===== src/rtl/sound_dac_mixer_pkg.sv =====
// Shared definitions for the PCM/beeper mixer and its 1-bit modulators.
// Holds default geometry, beeper/tapeout data-bit positions, modulator
// mode encoding and the per-side sum width helper.
package sound_dac_mixer_pkg;

  localparam int unsigned NCH_DEF  = 4;
  localparam int unsigned DW_DEF   = 8;

  // din bit positions for the beeper and tapeout sources
  localparam int unsigned BEEP_BIT = 4;
  localparam int unsigned TAPE_BIT = 3;

  typedef enum logic {
    MODE_PWM = 1'b0,
    MODE_SD  = 1'b1
  } mode_e;

  // Width of one side's sum: NCH/2 samples of dw bits never overflow it
  function automatic int unsigned sum_width(input int unsigned nch, input int unsigned dw);
    return dw + int'($clog2(nch / 2));
  endfunction

endpackage


===== src/rtl/sound_dac_mixer_if.sv =====
// CPU-side write strobes and 1-bit sound outputs of the mixer.
//   master: port decoder side (drives din/strobes/mode, reads outputs)
//   slave : mixer side
interface sound_dac_mixer_if
  import sound_dac_mixer_pkg::*;
#(
  parameter int unsigned NCH = NCH_DEF,
  parameter int unsigned DW  = DW_DEF
);

  logic [DW-1:0]  din;
  logic [NCH-1:0] ch_wr;
  logic           beeper_wr;
  logic           beeper_mux;
  logic           mode_sd;
  logic           beep_act;
  logic           snd_l;
  logic           snd_r;

  modport master (
    output din, ch_wr, beeper_wr, beeper_mux, mode_sd,
    input  beep_act, snd_l, snd_r
  );

  modport slave (
    input  din, ch_wr, beeper_wr, beeper_mux, mode_sd,
    output beep_act, snd_l, snd_r
  );

endinterface


===== src/rtl/sound_dac_mixer_mod1b.sv =====
// One-side 1-bit modulator: PWM compare against the shared period counter,
// or first-order sigma-delta whose carry is the output bit.
// Ports: clk, rst_n; ctr (shared period counter); mode_q (latched mode);
//        sum (registered side sum); snd (registered 1-bit output).
module sound_dac_mixer_mod1b
  import sound_dac_mixer_pkg::*;
#(
  parameter int unsigned SW = 9
) (
  input  logic          clk,
  input  logic          rst_n,
  input  logic [SW-1:0] ctr,
  input  mode_e         mode_q,
  input  logic [SW-1:0] sum,
  output logic          snd
);

  // Only the low SW bits of the accumulator persist; the carry goes out as snd
  logic [SW-1:0] acc;
  logic [SW:0]   acc_nxt_c;

  assign acc_nxt_c = {1'b0, acc} + {1'b0, sum};

  // Accumulator is held at zero in PWM so SD always starts from a clean state
  always_ff @(posedge clk or negedge rst_n) begin
    if (!rst_n) begin
      acc <= '0;
      snd <= 1'b0;
    end else if (mode_q == MODE_SD) begin
      acc <= acc_nxt_c[SW-1:0];
      snd <= acc_nxt_c[SW];
    end else begin
      acc <= '0;
      snd <= (ctr < sum);
    end
  end

endmodule


===== src/rtl/sound_dac_mixer.sv =====
// Multi-channel PCM plus beeper/tapeout mixer with 1-bit stereo DAC outputs.
// Ports: clk, rst_n (async, active low); bus (slave modport) carrying din,
//        ch_wr, beeper_wr, beeper_mux, mode_sd in and beep_act, snd_l, snd_r out.
// Even channels mix to the left side, odd channels to the right.
module sound_dac_mixer
  import sound_dac_mixer_pkg::*;
#(
  parameter int unsigned NCH = NCH_DEF,
  parameter int unsigned DW  = DW_DEF
) (
  input  logic               clk,
  input  logic               rst_n,
  sound_dac_mixer_if.slave   bus
);

  localparam int unsigned SW = sum_width(NCH, DW);

  logic [DW-1:0] val [NCH];
  logic          beep_bit;
  logic          beep_act;
  logic          beep_new_c;
  logic [SW-1:0] sum_l, sum_r;
  logic [SW-1:0] sum_l_c, sum_r_c;
  logic [SW-1:0] ctr;
  mode_e         mode_q;
  logic          snd_l, snd_r;

  assign beep_new_c = bus.beeper_mux ? bus.din[TAPE_BIT] : bus.din[BEEP_BIT];

  // Sample registers and beeper/PCM mode latch; a changing beep bit wins over PCM writes
  always_ff @(posedge clk or negedge rst_n) begin
    if (!rst_n) begin
      for (int i = 0; i < int'(NCH); i++) val[i] <= '0;
      beep_bit <= 1'b0;
      beep_act <= 1'b0;
    end else begin
      for (int i = 0; i < int'(NCH); i++) begin
        if (bus.ch_wr[i]) val[i] <= bus.din;
      end
      if (bus.beeper_wr) beep_bit <= beep_new_c;
      if (bus.beeper_wr && (beep_new_c != beep_bit)) beep_act <= 1'b1;
      else if (|bus.ch_wr)                           beep_act <= 1'b0;
    end
  end

  // Per-side sums; beeper mode drives both sides to full scale or zero
  always_comb begin
    sum_l_c = '0;
    sum_r_c = '0;
    if (beep_act) begin
      sum_l_c = {SW{beep_bit}};
      sum_r_c = {SW{beep_bit}};
    end else begin
      for (int i = 0; i < int'(NCH); i += 2) begin
        sum_l_c = sum_l_c + SW'(val[i]);
        sum_r_c = sum_r_c + SW'(val[i+1]);
      end
    end
  end

  // Sum stage, free-running period counter, mode latched only at the wrap
  always_ff @(posedge clk or negedge rst_n) begin
    if (!rst_n) begin
      sum_l  <= '0;
      sum_r  <= '0;
      ctr    <= '0;
      mode_q <= MODE_PWM;
    end else begin
      sum_l <= sum_l_c;
      sum_r <= sum_r_c;
      ctr   <= ctr + SW'(1);
      if (ctr == {SW{1'b1}}) mode_q <= mode_e'(bus.mode_sd);
    end
  end

  sound_dac_mixer_mod1b #(.SW(SW)) u_mod_l (
    .clk    (clk),
    .rst_n  (rst_n),
    .ctr    (ctr),
    .mode_q (mode_q),
    .sum    (sum_l),
    .snd    (snd_l)
  );

  sound_dac_mixer_mod1b #(.SW(SW)) u_mod_r (
    .clk    (clk),
    .rst_n  (rst_n),
    .ctr    (ctr),
    .mode_q (mode_q),
    .sum    (sum_r),
    .snd    (snd_r)
  );

  assign bus.beep_act = beep_act;
  assign bus.snd_l    = snd_l;
  assign bus.snd_r    = snd_r;

endmodule


===== src/flat_wrapper.sv =====
// flat-port wrapper written by rule: the top's interface ports become plain ports
module sound_dac_mixer_flat import sound_dac_mixer_pkg::*;
#(
  parameter int unsigned NCH = NCH_DEF,
  parameter int unsigned DW  = DW_DEF
)
  (clk, rst_n, bus_din, bus_ch_wr, bus_beeper_wr, bus_beeper_mux, bus_mode_sd, bus_beep_act, bus_snd_l, bus_snd_r);
  sound_dac_mixer_if #(.NCH(NCH), .DW(DW)) bus_i ();
  input  logic clk;
  input  logic rst_n;
  input wire logic [$bits(bus_i.din)-1:0] bus_din;
  input wire logic [$bits(bus_i.ch_wr)-1:0] bus_ch_wr;
  input wire logic [$bits(bus_i.beeper_wr)-1:0] bus_beeper_wr;
  input wire logic [$bits(bus_i.beeper_mux)-1:0] bus_beeper_mux;
  input wire logic [$bits(bus_i.mode_sd)-1:0] bus_mode_sd;
  output wire logic [$bits(bus_i.beep_act)-1:0] bus_beep_act;
  output wire logic [$bits(bus_i.snd_l)-1:0] bus_snd_l;
  output wire logic [$bits(bus_i.snd_r)-1:0] bus_snd_r;
  assign bus_i.din = bus_din;
  assign bus_i.ch_wr = bus_ch_wr;
  assign bus_i.beeper_wr = bus_beeper_wr;
  assign bus_i.beeper_mux = bus_beeper_mux;
  assign bus_i.mode_sd = bus_mode_sd;
  assign bus_beep_act = bus_i.beep_act;
  assign bus_snd_l = bus_i.snd_l;
  assign bus_snd_r = bus_i.snd_r;
  sound_dac_mixer #(.NCH(NCH), .DW(DW)) u_core (.clk(clk), .rst_n(rst_n), .bus(bus_i));
endmodule

===== config.mk =====
export PLATFORM = asap7
export DESIGN_NAME = sound_dac_mixer_flat
export DESIGN_NICKNAME = d
export VERILOG_FILES = /design/src/rtl/sound_dac_mixer_pkg.sv /design/src/rtl/sound_dac_mixer_if.sv /design/src/rtl/sound_dac_mixer_mod1b.sv /design/src/rtl/sound_dac_mixer.sv /design/src/flat_wrapper.sv
export SDC_FILE = /design/constraint.sdc
export NUM_CORES = 1
export LEC_CHECK = 0
export BUFFER_PORTS_ARGS = -buffer_cell BUFx2_ASAP7_75t_R
export CAP_MARGIN = 20
export CORE_MARGIN = 1.2
export CORE_UTILIZATION = 50
export CORNER = TC
export CTS_BUF_LIST = BUFx8_ASAP7_75t_R
export CTS_CLUSTER_DIAMETER = 8
export CTS_CLUSTER_SIZE = 25
export DETAILED_ROUTE_END_ITERATION = 10
export GPL_TIMING_DRIVEN = 0
export PLACE_DENSITY = 0.68
export SYNTH_ARGS = -nofsm -noshare
export SYNTH_HDL_FRONTEND = slang
export SYNTH_SLANG_ARGS = --single-unit

===== constraint.sdc =====
# times in ps, capacitances in fF
create_clock -name clk -period 458 [get_ports clk]
set_input_delay 68.7 -clock clk [delete_from_list [all_inputs] [get_ports clk]]
set_output_delay 68.7 -clock clk [all_outputs]
set_load 2 [all_outputs]

==> impl_results.md, run 1 <==
* Max-slew violations at 0
* Final ANT Viol Nets at 0
* Worst slew margin at 0.758
* Synth unique cells at 29
* Worst VDD drop at 2640 uV
* CP Capture Type: register
* First-pass GRT wire length at 1850 microns
* Synth area leaders: DFFASRHQNx1, XNOR2x2, MAJx2
* Critical Path RT at 492 ps
* Post-synth ARST share at 1.00
* Share of cells above drive strength 1 at 0.404
* Tcrit/Tclk final at 0.702
* CP Cell Sequence: NOR2x1 > FAx1 > MAJx2 > MAJx2 > MAJx2 > AO21x1 > XNOR2x2 > AOI21x1
* Clk root buf: BUFx8
* IO buf count at 17
* Post-synth top cells: DFFASRHQNx1, AO21x1, XNOR2x2
* Drt first pass iters at 3
* Simple-gate area share of the yosys netlist at 0.142
* Total routed wirelength at 1090 microns
* Congestion Overflow GR at 0
* Max Clock Skew at between 3 and 4 ps
* Postcts setup bufs at 0
* Largest family of logic cells by synthesized area: compound AO/OA/AOI/OAI gates
* Final Util at 0.595
* Syn Inst Count at 458
* Hold WS at 19.4 ps
* Hold Path Class: input port to asynchronous set/reset pin
* CTS clk-pin slew, worst paths at about 16 ps
* Crit Path Max Fanout at 4
* Most common cell in the netlist: DFFASRHQNx1
* Die height at around 14 microns
* R2r endpoint: u_core.sum_r[6]$_DFF_PN0_
* Area share of the leading cell type in the synthesized netlist at 0.434
* Setup WS post-layout at 137 ps
* DR vias/cell at approximately 6.3
* WP depth at 8
* Std-Cell Rows at 43
* Clk sinks at just over 80
* FF-to-FF path depth at 8
* Fillers at 695
* Unrepaired setup endpoints after global routing: false
* Synth-to-layout area growth at 14.5%
* Number of I/O pins at 20
* Seq cells post-synth at 82
* Max stage delay on crit path at ~76 ps
* Adder-cell share of the synthesized area at 0.0700
* Fmax at 3110 MHz
* Yosys warning total at 1
* Vias in the first global route at 4,001
* N_diodes at 0
* Pwr per Cell Area at ~7200 mW/mm^2
* Post-synthesis compound-gate area fraction at 0.165
* Initial detailed-routing violation count at 69
* Worst path arrival time at 356 ps
* Worst-Skew Late Latency at 56 ps
* Wire length per cell at between 1.5 and 2 microns
* Crit path max-delay family: adder cells
* Register-to-register setup slack at 137 ps
* WS Path Type: register to register
* Post-synthesis xor/xnor area fraction at 0.150
* Post-cts resize count at 0
* Sequential share of the synthesized area at 0.434
* Tot Pwr at just under 600 uW
* RD Place Congestion at 0.507
* GRT Util Overall at 0.0688
* DRC Markers at 0
* Effective utilization at floorplan at 0.519
* Setup_tns at 0 ps
* Avg Synthesized Cell Area at about 0.16 sq um
* Core ar. at 138 sq um
* Pleak at 57.1 nW
* H-tree lvl count at 3
* Fin. Hold Viols at 0
* CTS max path bufs at 2
* CTS tree: done
* Critical path buffers and inverters at 0
* Die area at 206 sq um
* Dominant cell type by area after synthesis: DFFASRHQNx1
* Most used flip-flop cell after synthesis: DFFASRHQNx1
* Crit-path slowest cell: DFFASRHQNx1
* Min Clock Period, post-route at between 300 and 400 ps
* # setup viols final at 0
* Pre-CTS WS at around 130 ps
* Via count at 4,139
* Die X at 14.4 microns
* CP startpoint kind: register
* Synth Cell Area at between 70 and 80 sq um
* Fin nets at 590
* Hold buffers post-CTS at 0
* CTS Buf Count at 9
* Critical R2R Launch: u_core.val[0]$_DFFE_PN0P_
* Largest net degree at the start of global routing at 35
* Max Cap Viol at 0
* Outcome: finished, final reports clean
* DP HPWL at between 800 and 900 microns
* Worst slew pin tran at 77.4 ps
* Most used cell, CP: MAJx2
how the worst max path moves through the flow:
stage	from	to	slack, ps
detailed placement	u_core.val[0]$_DFFE_PN0P_	u_core.sum_r[6]$_DFF_PN0_	134
CTS	u_core.val[0]$_DFFE_PN0P_	u_core.sum_r[6]$_DFF_PN0_	137
global placement	u_core.val[0]$_DFFE_PN0P_	u_core.sum_r[6]$_DFF_PN0_	137
finish	u_core.val[0]$_DFFE_PN0P_	u_core.sum_r[6]$_DFF_PN0_	137
floorplan	u_core.val[0]$_DFFE_PN0P_	u_core.sum_r[6]$_DFF_PN0_	147
global route	u_core.val[0]$_DFFE_PN0P_	u_core.sum_r[6]$_DFF_PN0_	130
stage by stage:
step                instance area [sq um]  cells
finish                               82.0    660
global route                         82.0    660
CTS                                  82.0    660
detailed placement                   79.6    644
global placement                     78.9    642
floorplan                            75.2    539
final cells by class:
| cell class | instances | area (sq um) | share of cell area |
|---|---|---|---|
| plain buffers | 17 | 1.46 | 0.0178 |
| clock buffers | 13 | 2.27 | 0.0277 |
| clock inverters | 3 | 0.160 | 0.00196 |
| inverters | 30 | 1.31 | 0.0160 |
| multi-input cells | 328 | 37.7 | 0.460 |
| flip-flops and latches | 82 | 31.1 | 0.379 |
| well taps | 86 | 2.51 | 0.0306 |
| tie cells | 82 | 3.59 | 0.0437 |
| repair buffers | 19 | 1.90 | 0.0231 |
cells in the final DEF, fill, tap and decap left out:
master       netlist  routed
AND4x1             2       2
INVx1             30      32
BUFx6f             3       3
NOR2x1            34      34
OR2x2             17      17
OA22x2             1       1
AO21x1            45      45
XNOR2x2           44      44
OR4x1              1       1
TIEHIx1            1      82
BUFx2             14      30
FAx1               4       4
AO221x1            2       2
BUFx8              0      13
OA211x2            5       5
DFFASRHQNx1       82      82
XOR2x2            23      23
OR3x1              7       7
AO22x1             5       5
AO222x2            1       1
MAJx2             32      32
AOI22x1            1       1
OA21x2            22      22
AND2x2            32      32
OR5x1              3       3
NAND2x1           19      19
AO211x2            1       1
INVx3              0       1
BUFx3              0       1
OA222x2            4       4
OAI21x1            9       9
BUFx16f            0       2
AOI21x1           14      14
flip-flops by register name, indices dropped and copies added (netlist names):
name / flops
u_core.val: 32
u_core.u_mod_l.acc: 9
u_core.u_mod_l.snd: 1
u_core.beep_bit: 1
u_core.sum_l: 9
u_core.mode_q: 1
u_core.sum_r: 9
u_core.u_mod_r.acc: 9
u_core.bus.beep_act: 1
u_core.ctr: 9
u_core.u_mod_r.snd: 1
power by group:
group | internal (mW) | switching (mW)
clock network | 0.0973 | 0.0722
logic | 0.113 | 0.0807
registers | 0.191 | 0.0328
total | 0.401 | 0.186
metal layers:
layer  global-route usage  up-vias  wire length, microns
M7                      0        -                     0
M6                      0        0                     0
M4                 0.0197       16                    73
M2                  0.150     2332                   410
M1                      -     1657                     -
M5                 0.0237        0                    21
M3                  0.143      134                   579
logic make-up after synthesis:
kind of cell	count (synthesis)
fa+ha+maj	36
xor+xnor	67
flops	82
other cells	1
compound gates	110
buf+inv	47
simple gates	115
No activity file was read; power rests on OpenSTA's default activity.
==> run 2: changes to the inputs <==
clock period = 300 ps   (was 458 ps; I/O delays follow)
==> run 2 against run 1 <==
Against the previous run:
- clock skew down 0.57 ps
- fmax increased by 8.1%
- clock power rose by 44%
- sequential power rose by 51%
- hold slack got worse by 15 ps
- cell count rose by 3.5%
- power rose by 52%
- global-route usage rose by 0.10 points
- sequential share of layout area is 0.84 points lower
- combinational power up 60%
- largest power group unchanged
- highest routed layer unchanged
==> impl_results.md, run 2 (synthesized netlist as in run 1, its figures left out) <==
* FF-to-FF path depth at 8 (unchanged)
* CTS clk-pin slew, worst paths at 17 ps (+2 ps)
* DP HPWL at 851 microns (+0.15%)
* Initial detailed-routing violation count at 58 (-16%)
* Worst VDD drop at 4300 uV (+63%)
* Die X at 14.4 microns (unchanged)
* # setup viols final at 0 (unchanged)
* Via count at 4,259 (+2.9%)
* Pleak at 60.3 nW (+5.5%)
* Congestion Overflow GR at 0 (unchanged)
* Clk root buf: BUFx8
* Number of I/O pins at 20 (unchanged)
* Std-Cell Rows at 43 (unchanged)
* Max Clock Skew at 3.43 ps (-0.568 ps)
* Clk sinks at 82 (unchanged)
* Register Area at 31.1 sq um (unchanged)
* Tcrit/Tclk final at 0.990 (+0.289)
* Area occupied by multi-input gates at 37.7 sq um (unchanged)
* CTS Buf Count at 9 (unchanged)
* Effective utilization at floorplan at 0.519 (unchanged)
* CP Capture Type: register
* Fmax at 3370 MHz (+8.1%)
* RD Place Congestion at 0.507 (about the same)
* CTS tree: done
* First-pass GRT wire length at 1880 microns (+1.7%)
* Fin cells at 683 (+3.5%)
* DP Cell Count at 644 (unchanged)
* IO buf count at 17 (unchanged)
* Number of flip-flops in the largest register at 32 (unchanged)
* Die height at 14.4 microns (unchanged)
* Largest register by flop count: u_core.val
* Worst path arrival time at 331 ps (-25 ps)
* Total routed wirelength at 1110 microns (+1.8%)
* DRC Markers at 0 (unchanged)
* Pwr per Cell Area at 10,600 mW/mm^2 (+49%)
* CP Cell Sequence: NOR2x1 > FAx1 > MAJx2 > MAJx2 > MAJx2 > AO21x1 > XNOR2x2 > AOI21x1
* Hold Path Class: input port to asynchronous set/reset pin
* Share of cells above drive strength 1 at 0.437 (+0.0330)
* Unrepaired setup endpoints after global routing: true
* H-tree lvl count at 3 (unchanged)
* Critical Path RT at 334 ps (-159 ps)
* Max Cap Viol at 0 (unchanged)
* Worst-Skew Late Latency at 55 ps (about the same)
* Final Util at 0.608 (+0.0135)
* WS Path Type: register to register
* Setup_tns at 0 ps (unchanged)
* DR vias/cell at 6.24 (-0.57%)
* N_diodes at 0 (unchanged)
* Drt first pass iters at 3 (unchanged)
* Crit-path slowest cell: DFFASRHQNx1
* Fin. Hold Viols at 0 (unchanged)
* Fillers at 712 (+2.4%)
* Worst slew margin at 0.788 (+0.0303)
* Max-slew violations at 0 (unchanged)
* Commonest non-fill, non-tap cells in the layout: DFFASRHQNx1, TIEHIx1, AO21x1
* Wire length per cell at 1.62 microns (-1.6%)
* Outcome: finished, final reports clean
* Max stage delay on crit path at 67 ps (-9 ps)
* Crit Path Max Fanout at 2 (-2)
* Pre-CTS WS at -16.5 ps (-151 ps)
* Core ar. at 138 sq um (unchanged)
* Tot Pwr at 892 uW (+52%)
* Largest net degree at the start of global routing at 35 (unchanged)
* Min Clock Period, post-route at 297 ps (-24.2 ps)
* CP startpoint kind: register
* Fin nets at 613 (+3.9%)
* Synth-to-layout area growth at 17.1%
* Final ANT Viol Nets at 0 (unchanged)
* Vias in the first global route at 4,077 (+1.9%)
* Worst slew pin tran at 67.7 ps (-9.70 ps)
* CTS max path bufs at 2 (unchanged)
* Die area at 206 sq um (unchanged)
* Most used cell, CP: MAJx2
* GRT Util Overall at 0.0698 (+0.00103)
* Setup WS post-layout at 2.91 ps (-134 ps)
[run 2: cell count changes in the layout (fill, tap and decap cells not counted), sizes merged]
| cell | change |
|---|---|
| INV | +3 |
| BUF | +20 |
[run 2: report_power, final]
| part | leakage, nW | internal (mW) | switching [mW] | total (mW) |
|---|---|---|---|---|
| registers | 13.8 | 0.291 | 0.0480 | 0.339 |
| clock network | 2.95 | 0.122 | 0.121 | 0.243 |
| logic | 43.5 | 0.181 | 0.129 | 0.310 |
[run 2: path summary, 6_finish.rpt]
kind | startpoint | end | slack, ps
worst max register to register | u_core.val[8]$_DFFE_PN0P_ | u_core.sum_l[6]$_DFF_PN0_ | 3
worst max-delay path | u_core.val[8]$_DFFE_PN0P_ | u_core.sum_l[6]$_DFF_PN0_ | 3
max in group asynchronous | rst_n | u_core.val[11]$_DFFE_PN0P_ | 194
worst min-delay path | rst_n | u_core.u_mod_l.acc[4]$_DFF_PN0_ | 4
min in group clk | bus_mode_sd | u_core.mode_q$_DFFE_PN0P_ | 14
worst min register to register | u_core.val[22]$_DFFE_PN0P_ | u_core.val[22]$_DFFE_PN0P_ | 76
[run 2: routing by layer]
metal / vias to the layer above / track usage / part of all wire / routed length (microns)
M7: - / 0 / 0 / 0
M6: 0 / 0 / 0 / 0
M5: 0 / 0.0235 / 0.023 / 25
M4: 18 / 0.0208 / 0.069 / 76
M3: 151 / 0.146 / 0.53 / 586
M2: 2387 / 0.150 / 0.38 / 417
M1: 1703 / - / - / -
[run 2: stage by stage]
stage	area [sq um]	hold slack (ps)
final	83.9	4.47
after global routing	83.9	2.03
after CTS	82.8	3.86
after detailed placement	79.6	49.0
after global placement	78.9	66.5
after floorplan	75.2	23.8
[run 2: layout make-up]
cell class / instances / area share
clock inverters: 6 / 0.00591
plain buffers: 17 / 0.0174
flip-flops and latches: 82 / 0.371
well taps: 86 / 0.0299
clock buffers: 10 / 0.0209
tie cells: 82 / 0.0428
repair buffers: 42 / 0.0464
multi-input cells: 328 / 0.450
inverters: 30 / 0.0163
[run 2: repair_timing]
item                                    4_1_cts  5_1_grt
gates resized for setup                       4        0
setup buffers                                 9       13
hold buffers                                  1        0
pin swaps                                     0        5
hold endpoints to repair                     15        0
gates cloned                                  0        0
endpoints found under the setup margin        6        6
[run 2: worst max-delay path, delay by kind of cell, from the launching register on]
kind                       cells  cell delay, ps
adders and majority gates      4             121
xor gates and xnor gates       1              29
AOI/OAI and AO/OA              2              38
and+or+nand+nor                1              21
DFF                            1              67
==> run 3: changes to the inputs <==
CTS_BUF_LIST = BUFx16f_ASAP7_75t_R   (was BUFx8_ASAP7_75t_R)
REMOVE_ABC_BUFFERS = 1   (was not set)
==> run 3 against run 2 <==
Against the previous run:
- non-clock buffer count decreased by 12
- flip-flop and latch count stayed put
- sequential share of layout area shrank 0.096 points
- die area stayed put
- clock skew increased by 1.1 ps
- critical path depth stayed put
- wire length grew 2.6%
- first-iteration DRC count up 90%
- fmax down 0.46%
- worst setup slack got worse by 1.4 ps
- combinational power is 3% lower
- global-route usage is 0.089 points higher
- critical path type unchanged
==> impl_results.md, run 3 (synthesized netlist as in run 1, its figures left out) <==
* Vias in the first global route at 4,164 (+2.1%)
* DP HPWL at 837 microns (-1.6%)
* CTS clk-pin slew, worst paths at 11 ps (-6 ps)
* CTS Buf Count at 9 (unchanged)
* Pleak at 60.8 nW (+0.93%)
* Worst-Skew Late Latency at 49 ps (-6 ps)
* CTS max path bufs at 2 (unchanged)
* CP Cell Sequence: NOR2x1 > FAx1 > MAJx2 > MAJx2 > OA21x2 > AO21x1 > XOR2x2 > AND2x2
* RD Place Congestion at 0.505 (-0.55%)
* Fillers at 691 (-2.9%)
* Hold WS at 5.34 ps (+0.871 ps)
* Finished Cell Area at 84.1 sq um (+0.26%)
* Crit-path slowest cell: DFFASRHQNx1
* GRT M4 Usage at 0.0191 (-0.00171)
* Most used cell, CP: MAJx2
* Worst setup path startpoint: u_core.sum_l[0]$_DFF_PN0_
* Max Cap Viol at 0 (unchanged)
* First-pass GRT wire length at 1930 microns (+2.7%)
* Max Clock Skew at 4.57 ps (+1.14 ps)
* Cell Area, Placed at 78.3 sq um (-1.6%)
* Share of cells above drive strength 1 at 0.426 (-0.0115)
* Switch Pwr at 320 uW (+7.5%)
* Setup_tns at 0 ps (unchanged)
* Worst path arrival time at 326 ps (-5 ps)
* Max-slew violations at 0 (unchanged)
* Hold Path Class: input port to asynchronous set/reset pin
* Die X at 14.4 microns (unchanged)
* Die area at 206 sq um (unchanged)
* Min Clock Period, post-route at 298 ps (+1.36 ps)
* Clock network fraction of total power at 0.356 (+0.084)
* Tcrit/Tclk final at 0.995 (+0.00454)
* Register-to-register setup slack at 2 ps (about the same)
* Effective utilization at floorplan at 0.519 (unchanged)
* Synth-to-layout area growth at 17.4%
* Commonest non-fill, non-tap cells in the layout: DFFASRHQNx1, TIEHIx1, AO21x1
* Critical R2R Launch: u_core.sum_l[0]$_DFF_PN0_
* Congestion Overflow GR at 0 (unchanged)
* CP startpoint kind: register
* Core ar. at 138 sq um (unchanged)
* CTS tree: done
* Fin nets at 601 (-2.0%)
* Clk sinks at 82 (unchanged)
* Crit path max-delay family: adder cells
* Unrepaired setup endpoints after global routing: true
* DR vias/cell at 6.39 (+2.4%)
* Int Power at 687 uW (+16%)
* Initial detailed-routing violation count at 110 (+90%)
* Worst slew margin at 0.585 (-0.203)
* Critical Path RT at 327 ps (-7 ps)
* Drt first pass iters at 3 (unchanged)
* Fin. Hold Viols at 0 (unchanged)
* IO buf count at 19 (+2)
* Wire length per cell at 1.69 microns (+4.5%)
* GR Util M3 at 0.149 (+0.00306)
* Fmax at 3350 MHz (-0.46%)
* Die height at 14.4 microns (unchanged)
* # setup viols final at 0 (unchanged)
* Worst VDD drop at 5330 uV (+24%)
* Logic pwr share at 0.300 (-0.047)
* Final ANT Viol Nets at 0 (unchanged)
* Pwr per Cell Area at 12,000 mW/mm^2 (+13%)
* Busiest grt layer: M2
* Std-Cell Rows at 43 (unchanged)
* Worst slew pin tran at 133 ps (+65.1 ps)
* Largest net degree at the start of global routing at 31 (-11%)
* Final Util at 0.610 (+0.00159)
* Number of flip-flops in the largest register at 32 (unchanged)
* Number of I/O pins at 20 (unchanged)
* Critical path buffers and inverters at 0 (unchanged)
* Switching share of total power at 0.318 (-0.0158)
* Crit Path Max Fanout at 2 (unchanged)
* GRT Util Overall at 0.0707 (+0.000892)
* Part of the power in registers at 0.345 (-0.035)
* DRC Markers at 0 (unchanged)
* Largest register by flop count: u_core.val
* Hold buffers post-CTS at 0 (-1)
* H-tree lvl count at 3 (unchanged)
* Max stage delay on crit path at 65 ps (-2 ps)
* WP depth at 8 (unchanged)
* Via count at 4,286 (+0.63%)
* WS Path Type: register to register
* Outcome: finished, final reports clean
* CP Capture Type: register
* M2 usage at 0.156 (+0.00586)
* Clk root buf: BUFx16f
* FF-to-FF path depth at 8 (unchanged)
* Total routed wirelength at 1130 microns (+2.6%)
* N_diodes at 0 (unchanged)
## run 3: cell types whose count changed in the layout (fill, tap and decap cells not counted)
cell,previous run,this run
BUFx16f,2,11
BUFx2,31,18
BUFx3,23,26
BUFx6f,3,1
BUFx8,10,0
INVx2,4,6
INVx3,4,3
INVx5,2,1
INVx6,0,1
## run 3: worst reg2reg max path, delay by kind of cell, from the launching register on
kind / cells / stage delay, ps
AOI/OAI and AO/OA: 2 / 51
xor gates and xnor gates: 1 / 33
adders and majority gates: 3 / 89
DFF: 1 / 65
and+or+nand+nor: 2 / 41
## run 3: final timing paths
path                                              endpoint
max in group asynchronous        u_core.val[9]$_DFFE_PN0P_
setup reg to reg           u_core.u_mod_l.acc[8]$_DFF_PN0_
setup / recovery           u_core.u_mod_l.acc[8]$_DFF_PN0_
hold reg to reg                    u_core.ctr[0]$_DFF_PN0_
min in group clk                 u_core.val[1]$_DFFE_PN0P_
hold / removal             u_core.u_mod_r.acc[5]$_DFF_PN0_
## run 3: repair_timing
item,in CTS,in global routing
pin swaps,5,7
resized for setup,4,0
setup buffers,15,11
setup endpoints to repair,13,7
## run 3: per-stage QoR
stage | power, mW | cells | worst slack (ps)
final | 1.01 | 671 | 1.55
after global routing | 1.04 | 671 | -7.69
after CTS | 1.01 | 660 | -1.73
after detailed placement | 0.642 | 629 | -22.0
after global placement | 0.635 | 627 | -17.6
after floorplan | 0.596 | 522 | -7.61
## run 3: metal layers
metal / routed length, microns / share of wire / up-vias
M1: - / - / 1679
M2: 439 / 0.39 / 2441
M3: 603 / 0.53 / 153
M4: 71 / 0.063 / 13
M5: 19 / 0.017 / 0
M6: 0 / 0 / 0
M7: 0 / 0 / -
## run 3: cell type report
| class | instances | area (sq um) | share of cell area |
|---|---|---|---|
| Sequential cell | 82 | 31.1 | 0.370 |
| Multi-Input combinational cell | 328 | 37.7 | 0.449 |
| Clock buffer | 9 | 2.89 | 0.0343 |
| Clock inverter | 7 | 0.554 | 0.00659 |
| Timing Repair Buffer | 47 | 4.37 | 0.0520 |
| Inverter | 30 | 1.37 | 0.0163 |
| Tap cell | 86 | 2.51 | 0.0298 |
| Tie cell | 82 | 3.59 | 0.0426 |
## run 3: power by group through the flow
stage | Combinational [mW] | Clock, mW | Sequential [mW]
finish | 0.302 | 0.358 | 0.347
global route | 0.318 | 0.373 | 0.351
CTS | 0.299 | 0.362 | 0.348
detailed placement | 0.285 | 0 | 0.357
global placement | 0.278 | 0 | 0.356
floorplan | 0.248 | 0 | 0.348
